**src/rtl/sle_seq_ctrl_if.sv**
```systemverilog
// Request/completion bundle between the two requesters and the SLE sequencer.
// Requester fields are packed two-wide; bit/slice i belongs to requester i.
interface sle_seq_ctrl_if #(
  parameter int CNT_W = 8
);
  logic [1:0]         req_valid;
  logic [3:0]         req_op;
  logic [1:0]         req_val;
  logic [2*CNT_W-1:0] req_len;
  logic [1:0]         req_ready;
  logic               busy;
  logic               done;
  logic               done_id;

  modport master (
    output req_valid, req_op, req_val, req_len,
    input  req_ready, busy, done, done_id
  );

  modport slave (
    input  req_valid, req_op, req_val, req_len,
    output req_ready, busy, done, done_id
  );
endinterface

```
**src/rtl/sle_seq_ctrl.sv**
```systemverilog
// Round-robin sequencer driving one SLE cell in flip-flop mode: async load,
// sync set, timed capture or no-op, with a one-cycle done pulse per command.
module sle_seq_ctrl #(
  parameter int ALN_CYC = 2,
  parameter int CNT_W   = 8
) (
  input  logic           clk,
  input  logic           rst,
  sle_seq_ctrl_if.slave  bus,
  output logic           sle_aln,
  output logic           sle_adn,
  output logic           sle_en,
  output logic           sle_sln,
  output logic           sle_sd,
  output logic           sle_lat
);

  typedef enum logic [2:0] {
    S_IDLE  = 3'd0,
    S_ALOAD = 3'd1,
    S_SLOAD = 3'd2,
    S_CAPT  = 3'd3,
    S_DONE  = 3'd4
  } state_t;

  localparam logic [1:0]       OP_NOP   = 2'b00;
  localparam logic [1:0]       OP_ALOAD = 2'b01;
  localparam logic [1:0]       OP_SLOAD = 2'b10;
  localparam logic [1:0]       OP_CAPT  = 2'b11;
  localparam logic [CNT_W-1:0] CNT_ONE  = CNT_W'(1);
  localparam logic [CNT_W-1:0] CNT_ZERO = CNT_W'(0);
  localparam logic [CNT_W-1:0] ALN_LAST = CNT_W'(ALN_CYC - 1);

  state_t           state_q, state_d;
  logic [CNT_W-1:0] cnt_q, cnt_d;
  logic             id_q, id_d;
  logic             ptr_q, ptr_d;
  logic             done_q, done_d;
  logic             done_id_q, done_id_d;
  logic             aln_q, aln_d;
  logic             adn_q, adn_d;
  logic             en_q, en_d;
  logic             sln_q, sln_d;
  logic             sd_q, sd_d;

  logic [1:0]       grant_s;
  logic             sel_s;
  logic [1:0]       op_s;
  logic             val_s;
  logic [CNT_W-1:0] len_s;

  // ptr_q names the requester served last; on a tie the other one wins.
  always_comb begin
    grant_s = 2'b00;
    if ((state_q == S_IDLE) && !rst) begin
      if (bus.req_valid[0] && (!bus.req_valid[1] || ptr_q)) begin
        grant_s = 2'b01;
      end else if (bus.req_valid[1]) begin
        grant_s = 2'b10;
      end else begin
        grant_s = 2'b00;
      end
    end else begin
      grant_s = 2'b00;
    end
  end

  assign sel_s = grant_s[1];
  assign op_s  = sel_s ? bus.req_op[3:2] : bus.req_op[1:0];
  assign val_s = sel_s ? bus.req_val[1]  : bus.req_val[0];
  assign len_s = sel_s ? bus.req_len[2*CNT_W-1:CNT_W] : bus.req_len[CNT_W-1:0];

  // Next-state and next-pin computation; pins default to their idle values.
  always_comb begin
    state_d   = state_q;
    cnt_d     = cnt_q;
    id_d      = id_q;
    ptr_d     = ptr_q;
    done_d    = 1'b0;
    done_id_d = 1'b0;
    aln_d     = 1'b1;
    adn_d     = 1'b1;
    en_d      = 1'b0;
    sln_d     = 1'b0;
    sd_d      = 1'b0;
    case (state_q)
      S_IDLE: begin
        if (grant_s != 2'b00) begin
          id_d = sel_s;
          case (op_s)
            OP_ALOAD: begin
              state_d = S_ALOAD;
              cnt_d   = ALN_LAST;
              aln_d   = 1'b0;
              adn_d   = ~val_s;
            end
            OP_SLOAD: begin
              state_d = S_SLOAD;
              en_d    = 1'b1;
              sd_d    = val_s;
            end
            OP_CAPT: begin
              if (len_s == CNT_ZERO) begin
                state_d   = S_DONE;
                done_d    = 1'b1;
                done_id_d = sel_s;
              end else begin
                state_d = S_CAPT;
                cnt_d   = len_s - CNT_ONE;
                en_d    = 1'b1;
                sln_d   = 1'b1;
              end
            end
            OP_NOP: begin
              state_d   = S_DONE;
              done_d    = 1'b1;
              done_id_d = sel_s;
            end
            default: begin
              state_d   = S_DONE;
              done_d    = 1'b1;
              done_id_d = sel_s;
            end
          endcase
        end else begin
          state_d = S_IDLE;
        end
      end
      S_ALOAD: begin
        if (cnt_q == CNT_ZERO) begin
          state_d   = S_DONE;
          done_d    = 1'b1;
          done_id_d = id_q;
        end else begin
          cnt_d = cnt_q - CNT_ONE;
          aln_d = 1'b0;
          adn_d = adn_q;
        end
      end
      S_SLOAD: begin
        state_d   = S_DONE;
        done_d    = 1'b1;
        done_id_d = id_q;
      end
      S_CAPT: begin
        if (cnt_q == CNT_ZERO) begin
          state_d   = S_DONE;
          done_d    = 1'b1;
          done_id_d = id_q;
        end else begin
          cnt_d = cnt_q - CNT_ONE;
          en_d  = 1'b1;
          sln_d = 1'b1;
        end
      end
      S_DONE: begin
        state_d = S_IDLE;
        ptr_d   = id_q;
      end
      default: begin
        state_d = S_IDLE;
      end
    endcase
  end

  // All state and cell pins are flops so the cell never sees an input glitch.
  always_ff @(posedge clk or posedge rst) begin
    if (rst) begin
      state_q   <= S_IDLE;
      cnt_q     <= CNT_ZERO;
      id_q      <= 1'b0;
      ptr_q     <= 1'b1;
      done_q    <= 1'b0;
      done_id_q <= 1'b0;
      aln_q     <= 1'b1;
      adn_q     <= 1'b1;
      en_q      <= 1'b0;
      sln_q     <= 1'b0;
      sd_q      <= 1'b0;
    end else begin
      state_q   <= state_d;
      cnt_q     <= cnt_d;
      id_q      <= id_d;
      ptr_q     <= ptr_d;
      done_q    <= done_d;
      done_id_q <= done_id_d;
      aln_q     <= aln_d;
      adn_q     <= adn_d;
      en_q      <= en_d;
      sln_q     <= sln_d;
      sd_q      <= sd_d;
    end
  end

  assign bus.req_ready = grant_s;
  assign bus.busy      = (state_q != S_IDLE);
  assign bus.done      = done_q;
  assign bus.done_id   = done_id_q;
  assign sle_aln       = aln_q;
  assign sle_adn       = adn_q;
  assign sle_en        = en_q;
  assign sle_sln       = sln_q;
  assign sle_sd        = sd_q;
  assign sle_lat       = 1'b0;

endmodule

```
**src/flat_wrapper.sv**
```systemverilog
// flat-port wrapper written by rule: the top's interface ports become plain ports
module sle_seq_ctrl_flat 
#(
  parameter int ALN_CYC = 2,
  parameter int CNT_W   = 8
)
  (clk, rst, sle_aln, sle_adn, sle_en, sle_sln, sle_sd, sle_lat, bus_req_valid, bus_req_op, bus_req_val, bus_req_len, bus_req_ready, bus_busy, bus_done, bus_done_id);
  sle_seq_ctrl_if #(.CNT_W(CNT_W)) bus_i ();
  input  logic clk;
  input  logic rst;
  output logic sle_aln;
  output logic sle_adn;
  output logic sle_en;
  output logic sle_sln;
  output logic sle_sd;
  output logic sle_lat;
  input wire logic [$bits(bus_i.req_valid)-1:0] bus_req_valid;
  input wire logic [$bits(bus_i.req_op)-1:0] bus_req_op;
  input wire logic [$bits(bus_i.req_val)-1:0] bus_req_val;
  input wire logic [$bits(bus_i.req_len)-1:0] bus_req_len;
  output wire logic [$bits(bus_i.req_ready)-1:0] bus_req_ready;
  output wire logic [$bits(bus_i.busy)-1:0] bus_busy;
  output wire logic [$bits(bus_i.done)-1:0] bus_done;
  output wire logic [$bits(bus_i.done_id)-1:0] bus_done_id;
  assign bus_i.req_valid = bus_req_valid;
  assign bus_i.req_op = bus_req_op;
  assign bus_i.req_val = bus_req_val;
  assign bus_i.req_len = bus_req_len;
  assign bus_req_ready = bus_i.req_ready;
  assign bus_busy = bus_i.busy;
  assign bus_done = bus_i.done;
  assign bus_done_id = bus_i.done_id;
  sle_seq_ctrl #(.ALN_CYC(ALN_CYC), .CNT_W(CNT_W)) u_core (.clk(clk), .rst(rst), .bus(bus_i), .sle_aln(sle_aln), .sle_adn(sle_adn), .sle_en(sle_en), .sle_sln(sle_sln), .sle_sd(sle_sd), .sle_lat(sle_lat));
endmodule
```
**config.mk**
```make
export PLATFORM = ihp-sg13g2
export DESIGN_NAME = sle_seq_ctrl_flat
export DESIGN_NICKNAME = d
export VERILOG_FILES = /design/src/rtl/sle_seq_ctrl_if.sv /design/src/rtl/sle_seq_ctrl.sv /design/src/flat_wrapper.sv
export SDC_FILE = /design/constraint.sdc
export NUM_CORES = 1
export LEC_CHECK = 0
export BUFFER_PORTS_ARGS = -buffer_cell sg13g2_buf_2
export CAP_MARGIN = 15
export CORE_MARGIN = 20
export CORE_UTILIZATION = 59
export DETAILED_ROUTE_END_ITERATION = 8
export HOLD_SLACK_MARGIN = 0.1
export PLACE_DENSITY = 0.87
export SLEW_MARGIN = 20
export SYNTH_ARGS = -nofsm -noshare
export SYNTH_HDL_FRONTEND = slang
export SYNTH_SLANG_ARGS = --single-unit
```
**constraint.sdc**
```tcl
create_clock -name clk -period 4.87 [get_ports clk]
set_clock_uncertainty 0.15 [all_clocks]
set_input_delay 0.2435 -clock clk [delete_from_list [all_inputs] [get_ports clk]]
set_output_delay 0.2435 -clock clk [all_outputs]
set_load 0.05 [all_outputs]
```
**ihp-sg13g2_excerpts/config.mk**
```make
# Excerpt of ihp-sg13g2/config.mk
# The design's config.mk overrides what is set with ?=.
export DONT_USE_CELLS += \
sg13g2_lgcp_1 \
sg13g2_sighold \
sg13g2_slgcp_1 \
sg13g2_dfrbp_2
export MIN_ROUTING_LAYER    ?= Metal2
export MAX_ROUTING_LAYER    ?= Metal5
```
**ihp-sg13g2_excerpts/tech.lef**
```lef
# Excerpt of ihp-sg13g2/lef/sg13g2_tech.lef
LAYER Metal2
  TYPE ROUTING ;
  DIRECTION VERTICAL ;
  PITCH 0.48 ;
  WIDTH 0.20 ;
END Metal2
LAYER Metal3
  TYPE ROUTING ;
  DIRECTION HORIZONTAL ;
  PITCH 0.42 ;
  WIDTH 0.20 ;
END Metal3
LAYER Metal4
  TYPE ROUTING ;
  DIRECTION VERTICAL ;
  PITCH 0.48 ;
  WIDTH 0.20 ;
END Metal4
LAYER Metal5
  TYPE ROUTING ;
  DIRECTION HORIZONTAL ;
  PITCH 0.42 ;
  WIDTH 0.20 ;
END Metal5
# Excerpt of ihp-sg13g2/lef/sg13g2_stdcell.lef
SITE CoreSite
  CLASS CORE ;
  SIZE 0.48 BY 3.78 ;
END CoreSite
```
**ihp-sg13g2_excerpts/setRC.tcl**
```tcl
# Excerpt of ihp-sg13g2/setRC.tcl
# Resistance in kohm and capacitance in pF, per um of wire. Final timing uses extracted values instead.
set_layer_rc -layer Metal2 -resistance 2.53519E-03 -capacitance 1.69121E-04
set_layer_rc -layer Metal3 -resistance 1.54329E-03 -capacitance 1.82832E-04
set_layer_rc -layer Metal4 -resistance 6.31424E-04 -capacitance 1.66454E-04
set_layer_rc -layer Metal5 -resistance 6.84051E-04 -capacitance 8.57431E-05
set_wire_rc -signal -resistance 2.07259E-03 -capacitance 1.73072E-04
set_wire_rc -clock -resistance 2.48603E-03 -capacitance 1.44812E-04
```
**ihp-sg13g2_excerpts/cells.lib**
```liberty
/* Excerpt of the cell library that the flow read, with its values unchanged. Cells: for some kinds
   of gate, the type with the most instances after synthesis of the first run. It also covers part
   of the worst setup path after synthesis of the first run. Delay tables are given for some arcs of
   that path, cut to the rows and columns near its slews and loads. Of an arc's conditions, only
   those that set its delay on the path are kept. Further tables are examples, with their first few
   index points only. Everything else is left out. */
/* ihp-sg13g2/lib/sg13g2_stdcell_typ_1p20V_25C.lib */
library (sg13g2_stdcell_typ_1p20V_25C) {
  delay_model : table_lookup;
  capacitive_load_unit (1,pf);
  leakage_power_unit : "1pW";
  time_unit : "1ns";
  voltage_unit : "1V";
  nom_temperature : 25;
  nom_voltage : 1.2;
  operating_conditions (sg13g2_stdcell_typ_1p20V_25C) {
    process : 1;
    temperature : 25;
    voltage : 1.2;
  }
  power_lut_template (POWER_7x7ds1) {
    variable_1 : input_transition_time;
    variable_2 : total_output_net_capacitance;
  }
  lu_table_template (TIMING_DELAY_7x7ds1) {
    variable_1 : input_net_transition;
    variable_2 : total_output_net_capacitance;
  }
  power_lut_template (passive_POWER_7x1ds1) {
    variable_1 : input_transition_time;
  }
  cell (sg13g2_a22oi_1) {
    area : 10.8486;
    pin (Y) {
      direction : "output";
      function : "!((A1*A2)+(B1*B2))";
      timing () {
        related_pin : "B1";
        timing_sense : negative_unate;
        timing_type : combinational;
        when : "(A1 * !A2)";
        cell_fall (TIMING_DELAY_7x7ds1) {
          index_1 ("0.174, 0.3294");
          index_2 ("0.001, 0.0234, 0.039");
          values ( \
            "0.0807496, 0.201356, 0.269038", \
            "0.101953, 0.253105, 0.329126" \
          );
        }
      }
    }
    pin (A1) {
      direction : "input";
      capacitance : 0.00310361;
    }
    pin (A2) {
      direction : "input";
      capacitance : 0.00309569;
    }
    pin (B1) {
      direction : "input";
      capacitance : 0.00303787;
    }
    pin (B2) {
      direction : "input";
      capacitance : 0.00301539;
    }
  }
  cell (sg13g2_dfrbpq_1) {
    area : 48.9888;
    cell_leakage_power : 510.516;
    pin (Q) {
      direction : "output";
      function : "IQ";
    }
    pin (CLK) {
      direction : "input";
      capacitance : 0.00276968;
      internal_power () {
        rise_power (passive_POWER_7x1ds1) {
          index_1 ("0.0186, 0.0966");
          values ( \
            "0.0110468, 0.0106605" \
          );
        }
      }
    }
    pin (D) {
      direction : "input";
      capacitance : 0.00141962;
    }
    pin (RESET_B) {
      direction : "input";
      capacitance : 0.00508666;
    }
    ff (IQ,IQN) {
      clear : "RESET_B'";
      clocked_on : "CLK";
      next_state : "D";
    }
  }
  cell (sg13g2_inv_1) {
    area : 5.4432;
    pin (Y) {
      direction : "output";
      function : "!(A)";
      timing () {
        related_pin : "A";
        timing_sense : negative_unate;
        timing_type : combinational;
        cell_rise (TIMING_DELAY_7x7ds1) {
          index_1 ("0.0186, 0.0966, 0.174");
          index_2 ("0.108, 0.18");
          values ( \
            "0.318905, 0.518173", \
            "0.363448, 0.563548", \
            "0.405855, 0.604919" \
          );
        }
      }
    }
    pin (A) {
      direction : "input";
      capacitance : 0.00286745;
    }
  }
  cell (sg13g2_mux2_1) {
    area : 18.144;
    cell_leakage_power : 246.339;
    pin (X) {
      direction : "output";
      function : "(!S*A0)+(S*A1)";
      timing () {
        related_pin : "A0";
        timing_sense : positive_unate;
        timing_type : combinational;
        cell_fall (TIMING_DELAY_7x7ds1) {
          index_1 ("0.0186, 0.0966");
          index_2 ("0.001, 0.0234");
          values ( \
            "0.0971854, 0.171616", \
            "0.128783, 0.204304" \
          );
        }
      }
      timing () {
        related_pin : "S";
        timing_sense : negative_unate;
        timing_type : combinational;
        when : "(A0 * !A1)";
        cell_rise (TIMING_DELAY_7x7ds1) {
          index_1 ("0.0186, 0.0966, 0.174");
          index_2 ("0.001, 0.0234, 0.039");
          values ( \
            "0.115562, 0.184804, 0.228487", \
            "0.148863, 0.218209, 0.261906", \
            "0.169573, 0.238893, 0.282511" \
          );
        }
      }
    }
    pin (A0) {
      direction : "input";
      capacitance : 0.00278055;
    }
    pin (A1) {
      direction : "input";
      capacitance : 0.00288461;
    }
    pin (S) {
      direction : "input";
      capacitance : 0.00505031;
    }
  }
  cell (sg13g2_nand2b_1) {
    area : 9.072;
    cell_leakage_power : 128.618;
    pin (Y) {
      direction : "output";
      function : "!(!A_N*B)";
    }
    pin (A_N) {
      direction : "input";
      capacitance : 0.00224218;
    }
    pin (B) {
      direction : "input";
      capacitance : 0.00302537;
    }
  }
  cell (sg13g2_nand3_1) {
    area : 9.072;
    pin (Y) {
      direction : "output";
      function : "!(A*B*C)";
      timing () {
        related_pin : "B";
        timing_sense : negative_unate;
        timing_type : combinational;
        cell_fall (TIMING_DELAY_7x7ds1) {
          index_1 ("0.3294, 0.6408");
          index_2 ("0.001, 0.0234");
          values ( \
            "0.119542, 0.308527", \
            "0.151558, 0.395689" \
          );
        }
      }
    }
    pin (A) {
      direction : "input";
      capacitance : 0.00287977;
    }
    pin (B) {
      direction : "input";
      capacitance : 0.00300949;
    }
    pin (C) {
      direction : "input";
      capacitance : 0.00297917;
    }
  }
  cell (sg13g2_nor2_1) {
    area : 7.2576;
    cell_leakage_power : 82.9235;
    pin (Y) {
      direction : "output";
      function : "!(A+B)";
    }
    pin (A) {
      direction : "input";
      capacitance : 0.00304068;
    }
    pin (B) {
      direction : "input";
      capacitance : 0.00291906;
    }
  }
  cell (sg13g2_nor2b_1) {
    area : 9.072;
    pin (Y) {
      direction : "output";
      function : "!(A+!B_N)";
      timing () {
        related_pin : "B_N";
        timing_sense : positive_unate;
        timing_type : combinational;
        cell_rise (TIMING_DELAY_7x7ds1) {
          index_1 ("0.0186, 0.0966");
          index_2 ("0.0234, 0.039");
          values ( \
            "0.203199, 0.292994", \
            "0.236985, 0.327056" \
          );
        }
      }
    }
    pin (A) {
      direction : "input";
      capacitance : 0.00292348;
    }
    pin (B_N) {
      direction : "input";
      capacitance : 0.00226593;
    }
  }
  cell (sg13g2_o21ai_1) {
    area : 9.072;
    cell_leakage_power : 126.64;
    pin (Y) {
      direction : "output";
      function : "!((A1+A2)*B1)";
      internal_power () {
        related_pin : "B1";
        rise_power (POWER_7x7ds1) {
          index_1 ("0.0186, 0.0966");
          index_2 ("0.001, 0.0234, 0.039");
          values ( \
            "0.00172614, 0.00224959, 0.00224182", \
            "0.00156982, 0.00200902, 0.00204874" \
          );
        }
      }
    }
    pin (A1) {
      direction : "input";
      capacitance : 0.00337155;
    }
    pin (A2) {
      direction : "input";
      capacitance : 0.0033406;
    }
    pin (B1) {
      direction : "input";
      capacitance : 0.00320963;
    }
  }
}
```
Word-level counts from Yosys, hierarchy flattened
Index checks and enable logic that the tools add are counted.
{"block": "word_totals", "regBits": 20, "in_bits": 26, "output_inout_bits": 11, "wordCells": 86}
{"block": "classes", "n_addsub": 2, "n_eq_ne": 13, "mux": 44, "bitwise": 1, "reduce_logical": 15}
{"operator": "$mux W8", "count": 4}
{"operator": "$pmux W8 S2", "count": 2}
{"operator": "$mux W1", "count": 20}
{"operator": "$logic_not A8 Y1", "count": 2}
{"operator": "$sub A8 B1 Y8 const B", "count": 2}
{"operator": "$pmux W1 S2", "count": 7}
{"operator": "$pmux W3 S4", "count": 1}
{"operator": "$mux W3", "count": 3}
{"operator": "$pmux W3 S3", "count": 1}
{"operator": "$mux W2", "count": 4}
{"operator": "$eq A3 B2 Y1 const B", "count": 2}
{"operator": "$ne A3 B3 Y1 const B", "count": 2}
{"operator": "$pmux W1 S3", "count": 2}
{"operator": "$reduce_and A5 Y1", "count": 1}
{"operator": "$eq A2 B2 Y1 const B", "count": 2}
{"operator": "$ne A2 B1 Y1 const B", "count": 2}
{"operator": "$ne A2 B2 Y1 const B", "count": 2}
{"operator": "$reduce_bool A2 Y1", "count": 2}
{"operator": "$eq A3 B1 Y1 const B", "count": 1}
{"operator": "$eq A3 B3 Y1 const B", "count": 1}
{"operator": "$logic_not A3 Y1", "count": 1}
{"operator": "$reduce_bool A3 Y1", "count": 1}
{"operator": "$eq A2 B1 Y1 const B", "count": 1}
{"operator": "$logic_and A1 B1 Y1", "count": 2}
{"operator": "other kinds (6)", "count": 7}

Depth between registers and ports, before layout
Gate-level depths: netlist of the first run.
{"block": "depth", "depth_word": 11, "mapped_depth": 9, "depth_no_buf": 7}

Worst setup path before layout of the first run
OpenSTA, ideal clock, no wires.
{"block": "synth_path", "path_kind": "input to register", "from": "input rst", "to": "register u_core.cnt_q[0]", "setup_time_ps": 122, "arrival_ps": 1319, "required_time_ps": 4598, "slack_ps": 3278, "stages": 6, "path_buffers": 0, "cell_sequence": "inv_1 > nand3_1 > mux2_1 > nor2b_1 > a22oi_1 > mux2_1"}
{"block": "synth_via", "elab_chain_cells": 9, "elab_cells_between_ends": 18, "cone_classes": "add/sub: 1; eq/ne: 5; mux: 7; reduce/logical: 5"}
{"element": "start, declared", "line": "flat_wrapper.sv:10", "source": "input logic rst;"}
{"element": "$logic_not A1 Y1 (*)", "line": "sle_seq_ctrl.sv:55", "source": "if ((state_q == S_IDLE) && !rst) begin"}
{"element": "$logic_and A1 B1 Y1 (*)", "line": "sle_seq_ctrl.sv:55"}
{"element": "$mux W2 (*)", "line": "sle_seq_ctrl.sv:55"}
{"element": "$mux W8", "line": "sle_seq_ctrl.sv:71", "source": "assign len_s = sel_s ? bus.req_len[2*CNT_W-1:CNT_W] : bus.req_len[CNT_W-1:0];"}
{"element": "$sub A8 B1 Y8", "line": "sle_seq_ctrl.sv:109", "source": "cnt_d = len_s - CNT_ONE;"}
{"element": "$mux W8", "line": "sle_seq_ctrl.sv:103", "source": "if (len_s == CNT_ZERO) begin"}
{"element": "$pmux W8 S2", "line": "sle_seq_ctrl.sv:90", "source": "case (op_s)"}
{"element": "$mux W8", "line": "sle_seq_ctrl.sv:88", "source": "if (grant_s != 2'b00) begin"}
{"element": "$pmux W8 S2", "line": "sle_seq_ctrl.sv:86", "source": "case (state_q)"}
{"element": "end signal, assigned", "line": "sle_seq_ctrl.sv:182", "source": "cnt_q <= cnt_d;"}
{"element": "end, declared", "line": "sle_seq_ctrl.sv:35", "source": "logic [CNT_W-1:0] cnt_q, cnt_d;"}
Mark *: on every way between the ends. The rest lies on a longest branch, timed or not. The select of a mux whose other input is x is not followed.
A chain may end at the register's enable or synchronous reset.

Worst setup path after layout of the first run
{"block": "layout_path", "from": "register u_core.state_q[0]", "to": "output bus_req_ready[1]"}
{"block": "layout_via", "elab_chain_cells": 3}
{"element": "start, declared", "line": "sle_seq_ctrl.sv:34", "source": "state_t state_q, state_d;"}
{"element": "start signal, assigned", "line": "sle_seq_ctrl.sv:181", "source": "state_q <= state_d;"}
{"element": "$logic_not A3 Y1", "line": "sle_seq_ctrl.sv:55"}
{"element": "$logic_and A1 B1 Y1", "line": "sle_seq_ctrl.sv:55"}
{"element": "$mux W2", "line": "sle_seq_ctrl.sv:55"}
{"element": "end, declared", "line": "flat_wrapper.sv:21", "source": "output wire logic [$bits(bus_i.req_ready)-1:0] bus_req_ready;"}
No other way between the ends.

Use of the excerpt's cells after synthesis of the first run
{"lib_cell": "o21ai_1", "count": 39, "total_area_um2": 353.8}
{"lib_cell": "dfrbpq_1", "count": 20, "total_area_um2": 979.8}
{"lib_cell": "nand2b_1", "count": 13, "total_area_um2": 117.9}
{"lib_cell": "nor2_1", "count": 12, "total_area_um2": 87.1}
{"lib_cell": "mux2_1", "count": 9, "total_area_um2": 163.3}
{"lib_cell": "a22oi_1", "count": 9, "total_area_um2": 97.6}
{"lib_cell": "inv_1", "count": 8, "total_area_um2": 43.5}
{"lib_cell": "nand3_1", "count": 5, "total_area_um2": 45.4}
{"lib_cell": "nor2b_1", "count": 5, "total_area_um2": 45.4}
{"lib_cell": "types not in the excerpt (22)", "count": 63, "total_area_um2": 675.0}
{"lib_cell": "all cells", "count": 183, "total_area_um2": 2608.8}

Worst setup path after synthesis of the first run, arc by arc
OpenSTA, ideal clock, no wires.
{"block": "synth_launch", "path_kind": "input to register", "port_arrival_ns": 0.2435}
{"lib_cell": "inv_1", "arc": "A -> Y", "edge_in_out": "fall -> rise", "input_slew_ns": 0.0000, "fanout": 22, "output_load_pF": 0.1082, "arc_delay_ns": 0.3088, "t_out_ns": 0.5523}
{"lib_cell": "nand3_1", "arc": "B -> Y", "edge_in_out": "rise -> fall", "input_slew_ns": 0.4412, "fanout": 1, "output_load_pF": 0.0050, "arc_delay_ns": 0.1684, "t_out_ns": 0.7207}
{"lib_cell": "mux2_1", "arc": "S -> X", "edge_in_out": "fall -> rise", "input_slew_ns": 0.1194, "fanout": 1, "output_load_pF": 0.0023, "arc_delay_ns": 0.1590, "t_out_ns": 0.8796}
{"lib_cell": "nor2b_1", "arc": "B_N -> Y", "edge_in_out": "rise -> rise", "input_slew_ns": 0.0300, "fanout": 8, "output_load_pF": 0.0252, "arc_delay_ns": 0.2182, "t_out_ns": 1.0978}
{"lib_cell": "a22oi_1", "arc": "B1 -> Y", "edge_in_out": "rise -> fall", "input_slew_ns": 0.2227, "fanout": 1, "output_load_pF": 0.0027, "arc_delay_ns": 0.0975, "t_out_ns": 1.1953}
{"lib_cell": "mux2_1", "arc": "A0 -> X", "edge_in_out": "fall -> fall", "input_slew_ns": 0.0816, "fanout": 1, "output_load_pF": 0.0014, "arc_delay_ns": 0.1241, "t_out_ns": 1.3194}
{"block": "synth_capture", "arrival_ns": 1.3194, "required_time_ns": 4.5979, "slack_ns": 3.2785}

==> impl_metrics.tcl, run 1 <==
set metrics [dict create \
    status "finished, final reports clean" \
    crit_required_ns 4.48 \
    fin_crit_sh_pct 42.5 \
    crit_arrival_ns 1.67 \
    mappedNetlistArea_um2 2610 \
    numPortBuffers 35 \
    grt_util_all_layers_pct 7.16 \
    timing.critical_path.slowest_stage_cell "sg13g2_nand3_1" \
    timing.setup.critical_path_class "flop to output pin" \
    final.hold.worst_slack_ns 0.118 \
    grt_setup_unrepaired "no" \
    tapcell.inserted 0 \
    cts_tree "done" \
    synth.avg_cell_area_um2 14.3 \
    synth_cell_types 31 \
    detail_route.iter0.violations 106 \
    cts.hold.buffers_added 0 \
    via_per_inst 6.68 \
    worst-path-max-fanout 8 \
    synthDominantCellAreaShare_pct 37.6 \
    clk-insertion-delay-late_ns 0.20 \
    mappedNetlistNets 209 \
    min_delay_worst_type "input port to flop" \
    powerDensity_nw_per_um2 226 \
    finalWirelength_um 5490 \
    achievable-frequency_mhz 484 \
    final_hpwl_dp_um 4520 \
    power.leakage_nw 83.4 \
    postRouteAntennaNets 0 \
    grt_max_degree 9 \
    synth.most_common_cell "sg13g2_o21ai_1" \
    firstDrtPassIters 4 \
    global_route.overflow_total 0 \
    post_cts.resized_instances 0 \
    metal2Wirelength_um 2680 \
    multi_input_area_um2 1520 \
    drv_fanout 0 \
    clock_path_buffers 2 \
    ff_latch_area_um2 980 \
    timing.critical_path.cells "nor4_2, nand3_1, inv_1, buf_1, buf_2" \
    number_of_maximum_capacitance_constraint_violations 0 \
    postCtsSetupBuffers 0 \
    grt_first_pass_wirelength_um 8750 \
    synth_seq_area_share_pct 37.6 \
    critical-path-max-stage-delay_ns 0.40 \
    clkTransAtPathRegs_ns 0.06 \
    flow.area_growth_from_synthesis_pct 13.8 \
    yosysWarningCount 1 \
    fin_crit_ns 2.07 \
    cts_htree_levels 2 \
    routed-wl-metal4_um 250 \
    fillers 184 \
    antenna_cells 0 \
    worst-slew-pin-transition_ns 0.390 \
    detailedPlace.worstSlack_ns 2.83 \
    dominant_synthesized_flop_cell "sg13g2_dfrbpq_1" \
    floorplan.rows 16 \
    setup_viol_count_final 0 \
    number_of_global_route_vias_before_repair 1478 \
    die_area_um2 11300 \
    clk_root_buffer_cell "sg13g2_buf_2" \
    chipWidth_um 107 \
    cts_made_buffers 5 \
    hold_viol 0 \
    fin_nets 252 \
    num_vias 1497 \
    antenna_found_initial 0 \
    floorplan.initialDensity_pct 65.1 \
    gpl.final_weighted_congestion 0.563 \
    netlist_instances 183 \
    postSynthRegisterBits 20 \
    max-vdd-ir-drop_mv 1.34 \
    synth.area.top_cells "sg13g2_dfrbpq_1 38%, sg13g2_o21ai_1 14%, sg13g2_mux2_1 6.3%, sg13g2_nand2b_1 4.5%, sg13g2_a22oi_1 3.7%" \
    max-slew-margin-rel_pct 84.4 \
    drive_gt1_share_pct 20.5 \
    route.metal3.wl_um 2560 \
    wire_per_inst_um 24.5 \
    timing.critical_path.buf_inv 3 \
    core_area_um2 4010 \
    final_report_max_slew_violation_count 0 \
    category_of_the_worst_setup_path_capture_point "output pin" \
    synth_common_cells "39 x sg13g2_o21ai_1, 20 x sg13g2_dfrbpq_1, 13 x sg13g2_nand2b_1" \
    dieHeight_um 107 \
    ioPinCount 37 \
    dr.max_layer_used "Metal4" \
    worst_path_dominant_cell_family "simple AND/OR/NAND/NOR gates" \
    clkSinkCount 20 \
    finalSetupTns_ns 0 \
    detail_route.drc_violations 0 \
    finalWorstSetupSlack_ns 2.80 \
    synth_largest_area_cell "sg13g2_dfrbpq_1" \
    startpoint_type "flop" \
]
## worst reg2reg max path: cells and delay by family, from the launching register on
kind | cells | stage delay, ns
AOI/OAI and AO/OA | 2 | 0.27
muxes | 1 | 0.22
and+or+nand+nor | 3 | 0.81
DFF | 1 | 0.23
buffers and inverters | 1 | 0.23
## path summary, 6_finish.rpt
kind                                                     from  cells past startpoint                             to  slack, ns
worst max-delay path            u_core.state_q[0]$_DFFE_PP0P_                      5               bus_req_ready[1]       2.80
worst min-delay path                         bus_req_valid[1]                      3        u_core.id_q$_DFFE_PP0P_       0.12
worst max register to register  u_core.state_q[0]$_DFFE_PP0P_                      7  u_core.state_q[2]$_DFFE_PP0P_       2.83
worst min register to register    u_core.cnt_q[3]$_DFFE_PP0P_                      2    u_core.cnt_q[3]$_DFFE_PP0P_       0.17
max in group asynchronous                                 rst                      5    u_core.cnt_q[4]$_DFFE_PP0P_       3.70
min in group asynchronous                                 rst                      3  u_core.state_q[2]$_DFFE_PP0P_       0.37
## kinds of logic after synthesis
logic type	after synthesis	share of synthesized area, %
flops	20	37.6
buf+inv	15	3.96
other cells	1	0.278
xor+xnor	6	3.34
mux	10	7.02
simple gates	72	25.9
compound gates	59	22.0
## power breakdown
group / internal (mW) / switching, mW
clock: 0.0204 / 0.0322
combinational: 0.107 / 0.176
sequential: 0.304 / 0.0304
## metrics by stage
| stage | instances | utilization (%) | total power [mW] | area [um^2] |
|---|---|---|---|---|
| after floorplan | 183 | - | 0.546 | 2610 |
| after global placement | 219 | 73.0 | 0.605 | 2920 |
| after detailed placement | 219 | 73.0 | 0.616 | 2920 |
| after CTS | 224 | 74.1 | 0.667 | 2970 |
| after global routing | 224 | 74.1 | 0.709 | 2970 |
| final | 224 | 74.1 | 0.671 | 2970 |
## sequential cells by signal, indices dropped and copies added (netlist names)
name and flops:
u_core.bus.done 1, u_core.bus.done_id 1, u_core.cnt_q 8, u_core.id_q 1, u_core.ptr_q 1, u_core.sle_aln 1, u_core.sle_sd 1, u_core.sle_adn 1
u_core.state_q 3, u_core.sle_en 1, u_core.sle_sln 1
## final cells by class
| class | count | share of cell area (%) |
|---|---|---|
| inverter | 8 | 1.47 |
| timing repair buffer | 43 | 12.6 |
| clock buffer | 5 | 1.53 |
| multi-input combinational | 147 | 51.1 |
| tie | 1 | 0.244 |
| sequential | 20 | 33.0 |
## per-layer routing
layer	vias up	track usage, %
Metal2	694	18.0
Metal4	0	0
Metal5	-	0
Metal1	744	-
Metal3	59	11.5
## cells in the final DEF (no fill, tap or decap), drive strengths merged
cell    instances
inv             8
a221oi          1
dfrbpq         20
nor2b           6
nor4            2
and3            2
xnor2           4
nand3           5
xor2            2
mux2           10
a21oi           7
or3             1
o21ai          39
nand2b         13
nor2           12
tielo           1
a21o            3
buf            48
or2             1
and2            8
a22oi           9
or4             3
nand2           9
nor3           10
Power figures use the tool's default switching activity.
==> inputs of run 2 (changes only) <==
- CORE_UTILIZATION: 59 -> 55
- PLACE_DENSITY: 0.87 -> 0.81
- clock period: 4.87 -> 2.02 ns (I/O delays scaled with it)
==> impl_metrics.tcl, run 2 (synthesis gave the netlist of run 1 again) <==
set metrics [dict create \
    status "finished, final reports clean" \
    worst_path_dominant_cell_family "buffers and inverters" \
    worstReg2RegEnd "u_core.sle_adn$_DFFE_PP1P_" \
    startpoint_of_the_most_critical_register_to_register_path "u_core.state_q[1]$_DFFE_PP0P_" \
    number_of_global_route_vias_before_repair 1565 \
    largest_register_ff_count 8 \
    clk_root_buffer_cell "sg13g2_buf_2" \
    setup_viol_count_final 0 \
    gpl.final_weighted_congestion 0.582 \
    post_cts.resized_instances 0 \
    critical_path_depth 12 \
    timing.critical_path.cells "dlygate4sd3_1, buf_2, nor4_2, nand3_1, buf_4, inv_1, buf_1, buf_1, mux2_1, nand2b_1, nor2_1, a21o_1" \
    drv_fanout 0 \
    max_flop_register "u_core.cnt_q" \
    layout.cell_area.non_filler_um2 3200 \
    numPortBuffers 35 \
    p_comb_share_pct 44.3 \
    finalWirelength_um 5610 \
    metal2Wirelength_um 2710 \
    antenna_found_initial 0 \
    min_delay_worst_type "input port to flop" \
    worst-slew-pin-transition_ns 0.291 \
    chipWidth_um 109 \
    dr.max_layer_used "Metal4" \
    final_hpwl_dp_um 4360 \
    layout.cells.most_common_list "40 x sg13g2_buf_2, 39 x sg13g2_o21ai_1, 20 x sg13g2_dfrbpq_1" \
    route.metal3.wl_um 2700 \
    detail_route.drc_violations 0 \
    clk-insertion-delay-late_ns 0.18 \
    ioPinCount 37 \
    cp-startpoint "rst" \
    timing.setup.critical_path_class "input port to flop" \
    path_common_cell "sg13g2_buf_1" \
    layout.cells.most_common "sg13g2_buf_2" \
    fillers 205 \
    clkSinkCount 20 \
    grt_setup_unrepaired "no" \
    cts_tree "done" \
    top_regs "u_core.cnt_q x8, u_core.state_q x3" \
    seq_power_share_pct 48.3 \
    core_area_um2 4410 \
    grt_first_pass_wirelength_um 9020 \
    routed-wl-metal4_um 208 \
    clkTransAtPathRegs_ns 0.06 \
    num_vias 1516 \
    number_of_maximum_capacitance_constraint_violations 0 \
    grt_max_degree 9 \
    place_area_um2 2940 \
    reg2reg_setup_slack_ns 0.23 \
    grt_util_all_layers_pct 6.62 \
    via_per_inst 6.32 \
    detail_route.iter0.violations 95 \
    cell_depth_of_the_worst_min_delay_path 4 \
    final_report_max_slew_violation_count 0 \
    max-slew-margin-rel_pct 88.4 \
    cts_made_buffers 5 \
    r2r_cell_count 10 \
    postRouteAntennaNets 0 \
    max-vdd-ir-drop_mv 1.61 \
    fin_crit_ns 1.86 \
    antenna_cells 0 \
    switching_share_of_power_pct 34.8 \
    critical-path-max-stage-delay_ns 0.36 \
    worst-path-max-fanout 7 \
    cp-endpoint "u_core.sle_adn$_DFFE_PP1P_" \
    fin_nets 268 \
    p_switching_mw 0.580 \
    startpoint_type "input port" \
    tapcell.inserted 0 \
    pwr-share-clk_pct 7.4 \
    timing.critical_path.slowest_stage_cell "sg13g2_dlygate4sd3_1" \
    dieHeight_um 109 \
    floorplan.initialDensity_pct 59.2 \
    clock_path_buffers 2 \
    finalSetupTns_ns 0 \
    drive_gt1_share_pct 19.6 \
    crit_arrival_ns 1.79 \
    crit_required_ns 1.94 \
    timing.critical_path.buf_inv 6 \
    category_of_the_worst_setup_path_capture_point "flop" \
    power.leakage_nw 96.4 \
    flow.area_growth_from_synthesis_pct 22.7 \
    firstDrtPassIters 4 \
    powerDensity_nw_per_um2 520 \
    global_route.overflow_total 0 \
    cell_internal_pwr_mw 1.09 \
    wire_per_inst_um 23.4 \
    hold_viol 0 \
    cts_htree_levels 2 \
    die_area_um2 11900 \
    fin_crit_sh_pct 92.2 \
    achievable-frequency_mhz 537 \
    worstHoldStart "bus_req_valid[0]" \
    floorplan.rows 17 \
]
run 2: changes by cell type in the layout (fill, tap and decap cells not counted):
cell,before,now
sg13g2_buf_4,0,1
sg13g2_dlygate4sd3_1,0,12
sg13g2_buf_1,8,11
run 2: repair_timing:
action	4_1_cts	5_1_grt
hold buffers	12	0
hold endpoints to repair	7	0
setup buffers	0	2
endpoints found under the setup margin	0	10
run 2: worst min-delay path by stage:
stage | end
floorplan | u_core.id_q$_DFFE_PP0P_
global placement | u_core.cnt_q[7]$_DFFE_PP0P_
detailed placement | u_core.cnt_q[7]$_DFFE_PP0P_
CTS | u_core.sle_aln$_DFF_PP1_
global route | u_core.sle_aln$_DFF_PP1_
finish | u_core.sle_aln$_DFF_PP1_
run 2: per-stage QoR:
stage,power [mW],cells,utilization [%],hold WS (ns),worst slack (ns)
finish,1.67,240,72.6,0.117,0.159
global route,1.76,240,72.6,0.114,0.0853
CTS,1.65,238,72.1,0.107,0.0271
detailed placement,1.49,221,66.6,0.148,0.125
global placement,1.47,221,66.6,0.146,0.218
floorplan,1.32,183,-,0.0686,0.496
run 2: power groups by stage:
stage          Sequential (mW)  Combinational (mW)  Clock, mW
6_report                 0.806               0.738      0.123
3_5_place_dp             0.814               0.677          0
3_3_place_gp             0.808               0.662          0
4_1_cts                  0.805               0.721      0.126
2_1_floorplan            0.830               0.485          0
5_1_grt                  0.819               0.804      0.137
run 2: routing by layer:
metal	vias up	GRT usage, %
Metal5	-	0
Metal4	0	0
Metal3	39	11.3
Metal2	699	15.7
Metal1	778	-
run 2: final cells by class:
type | instances | area (um^2) | share of cell area, %
clock buffer | 5 | 45.4 | 1.42
inverter | 8 | 43.5 | 1.36
multi-input combinational | 147 | 1520 | 47.4
sequential | 20 | 980 | 30.6
tie | 1 | 7.26 | 0.227
timing repair buffer | 59 | 608 | 19.0
run 2: worst reg2reg max path, stage delays in order (launching register included):
cell,delay (ns)
sg13g2_dfrbpq_1,0.23
sg13g2_nor4_2,0.26
sg13g2_nand3_1,0.13
sg13g2_buf_4,0.12
sg13g2_inv_1,0.05
sg13g2_buf_1,0.12
sg13g2_buf_1,0.17
sg13g2_mux2_1,0.22
sg13g2_nand2b_1,0.10
sg13g2_nor2_1,0.06
sg13g2_a21o_1,0.08
==> inputs of run 3 (changes only) <==
- CTS_BUF_LIST: unset -> sg13g2_buf_16
==> impl_metrics.tcl, run 3 (synthesis gave the netlist of run 1 again) <==
set metrics [dict create \
    clkSinkCount 20 \
    achievable-frequency_mhz 557 \
    layout.cells.most_common "sg13g2_o21ai_1" \
    number_of_global_route_vias_before_repair 1562 \
    cts_made_buffers 5 \
    routed-wl-metal4_um 98 \
    finalWorstSetupSlack_ns 0.225 \
    hold_viol 0 \
    detail_route.drc_violations 0 \
    fillers 205 \
    grt_setup_unrepaired "no" \
    crit_required_ns 1.89 \
    final_hpwl_dp_um 4360 \
    drv_fanout 0 \
    post_cts.resized_instances 0 \
    top_regs "u_core.cnt_q x8, u_core.state_q x3" \
    detailedPlace.worstSlack_ns 0.125 \
    floorplan.rows 17 \
    timing.critical_path.slowest_stage_cell "sg13g2_nor4_2" \
    status "finished, final reports clean" \
    grt_first_pass_wirelength_um 8900 \
    max_flop_register "u_core.cnt_q" \
    antenna_cells 0 \
    ff_latch_area_um2 980 \
    cts_tree "done" \
    max-vdd-ir-drop_mv 1.71 \
    gpl.final_weighted_congestion 0.582 \
    core_area_um2 4410 \
    place_inst 221 \
    flow.area_growth_from_synthesis_pct 24.7 \
    clkTransAtPathRegs_ns 0.02 \
    clk_root_buffer_cell "sg13g2_buf_16" \
    floorplan.initialDensity_pct 59.2 \
    chipWidth_um 109 \
    ioPinCount 37 \
    power.leakage_nw 94.8 \
    worst-path-max-fanout 7 \
    antenna_found_initial 0 \
    clock_path_buffers 2 \
    category_of_the_worst_setup_path_capture_point "flop" \
    metal2Wirelength_um 2690 \
    largest_register_ff_count 8 \
    crit_arrival_ns 1.66 \
    tapcell.inserted 0 \
    dieHeight_um 109 \
    path_common_cell "sg13g2_buf_1" \
    via_per_inst 6.38 \
    grt_max_degree 9 \
    fin_nets 260 \
    multi_input_area_um2 1520 \
    timing.critical_path.cells "nor4_2, nand3_1, buf_4, inv_1, buf_1, buf_1, mux2_1, nand2b_1, nor2_1, a21o_1" \
    min_delay_worst_type "input port to flop" \
    critical-path-max-stage-delay_ns 0.27 \
    firstDrtPassIters 4 \
    detail_route.iter0.violations 93 \
    num_vias 1481 \
    route.metal3.wl_um 2660 \
    powerDensity_nw_per_um2 614 \
    cts_htree_levels 2 \
    postRouteAntennaNets 0 \
    finalSetupTns_ns 0 \
    startpoint_type "flop" \
    setup_viol_count_final 0 \
    final_report_max_slew_violation_count 0 \
    numPortBuffers 35 \
    wire_per_inst_um 23.5 \
    fin_crit_ns 1.79 \
    fin_crit_sh_pct 88.8 \
    number_of_maximum_capacitance_constraint_violations 0 \
    finalWirelength_um 5450 \
    grt_util_all_layers_pct 6.40 \
    final.hold.worst_slack_ns 0.112 \
    timing.setup.critical_path_class "flop to flop" \
    die_area_um2 11900 \
    max-slew-margin-rel_pct 88.4 \
    non_filler_instance_count_after_layout 232 \
    worst-slew-pin-transition_ns 0.290 \
    global_route.overflow_total 0 \
    drive_gt1_share_pct 20.3 \
    clk-insertion-delay-late_ns 0.13 \
    layout.cells.most_common_list "39 x sg13g2_o21ai_1, 35 x sg13g2_buf_2, 20 x sg13g2_dfrbpq_1" \
]
-- run 3: final timing paths --
| check | depth (start not counted) | to | slack (ns) | startpoint |
|---|---|---|---|---|
| worst max-delay path | 10 | u_core.sle_adn$_DFFE_PP1P_ | 0.23 | u_core.state_q[0]$_DFFE_PP0P_ |
| worst min-delay path | 3 | u_core.sle_sd$_DFF_PP0_ | 0.11 | bus_req_op[1] |
| worst max register to register | 10 | u_core.sle_adn$_DFFE_PP1P_ | 0.23 | u_core.state_q[0]$_DFFE_PP0P_ |
| worst min register to register | 2 | u_core.cnt_q[3]$_DFFE_PP0P_ | 0.15 | u_core.cnt_q[3]$_DFFE_PP0P_ |
| max in group asynchronous | 5 | u_core.cnt_q[2]$_DFFE_PP0P_ | 0.91 | rst |
| min in group asynchronous | 3 | u_core.state_q[2]$_DFFE_PP0P_ | 0.31 | rst |
-- run 3: power by group --
| group | switching (mW) | internal [mW] |
|---|---|---|
| Sequential | 0.0740 | 0.739 |
| Clock | 0.115 | 0.359 |
| Combinational | 0.433 | 0.279 |
-- run 3: critical path, delay by kind of cell, from the launching register on --
kind | cells | cell delay (ns)
and+or+nand+nor | 4 | 0.57
buffers and inverters | 4 | 0.46
DFF | 1 | 0.22
muxes | 1 | 0.21
AOI/OAI and AO/OA | 1 | 0.07
-- run 3: cell type report --
class / instances / share of cell area, %
Multi-Input combinational cell: 147 / 46.7
Sequential cell: 20 / 30.1
Timing Repair Buffer: 51 / 14.7
Clock buffer: 5 / 6.97
Inverter: 8 / 1.34
Tie cell: 1 / 0.223
-- run 3: routing by layer --
metal | share of wire (%) | vias to the layer above | GRT usage [%]
Metal4 | 1.8 | 0 | 0
Metal2 | 49 | 695 | 15.0
Metal1 | - | 762 | -
Metal5 | 0 | - | 0
Metal3 | 49 | 24 | 11.1
-- run 3: stage by stage --
stage,power [mW],instance area [um^2],util (%)
detailed placement,1.49,2940,66.6
finish,2.00,3250,73.8
floorplan,1.32,2610,-
global route,2.10,3250,73.8
CTS,1.99,3230,73.3
global placement,1.47,2940,66.6
-- run 3: what timing repair did --
| item | in CTS | in global routing |
|---|---|---|
| endpoints found under the hold margin | 2 | 0 |
| endpoints found under the setup margin | 0 | 5 |
| hold buffers | 4 | 0 |
| setup buffers | 0 | 2 |
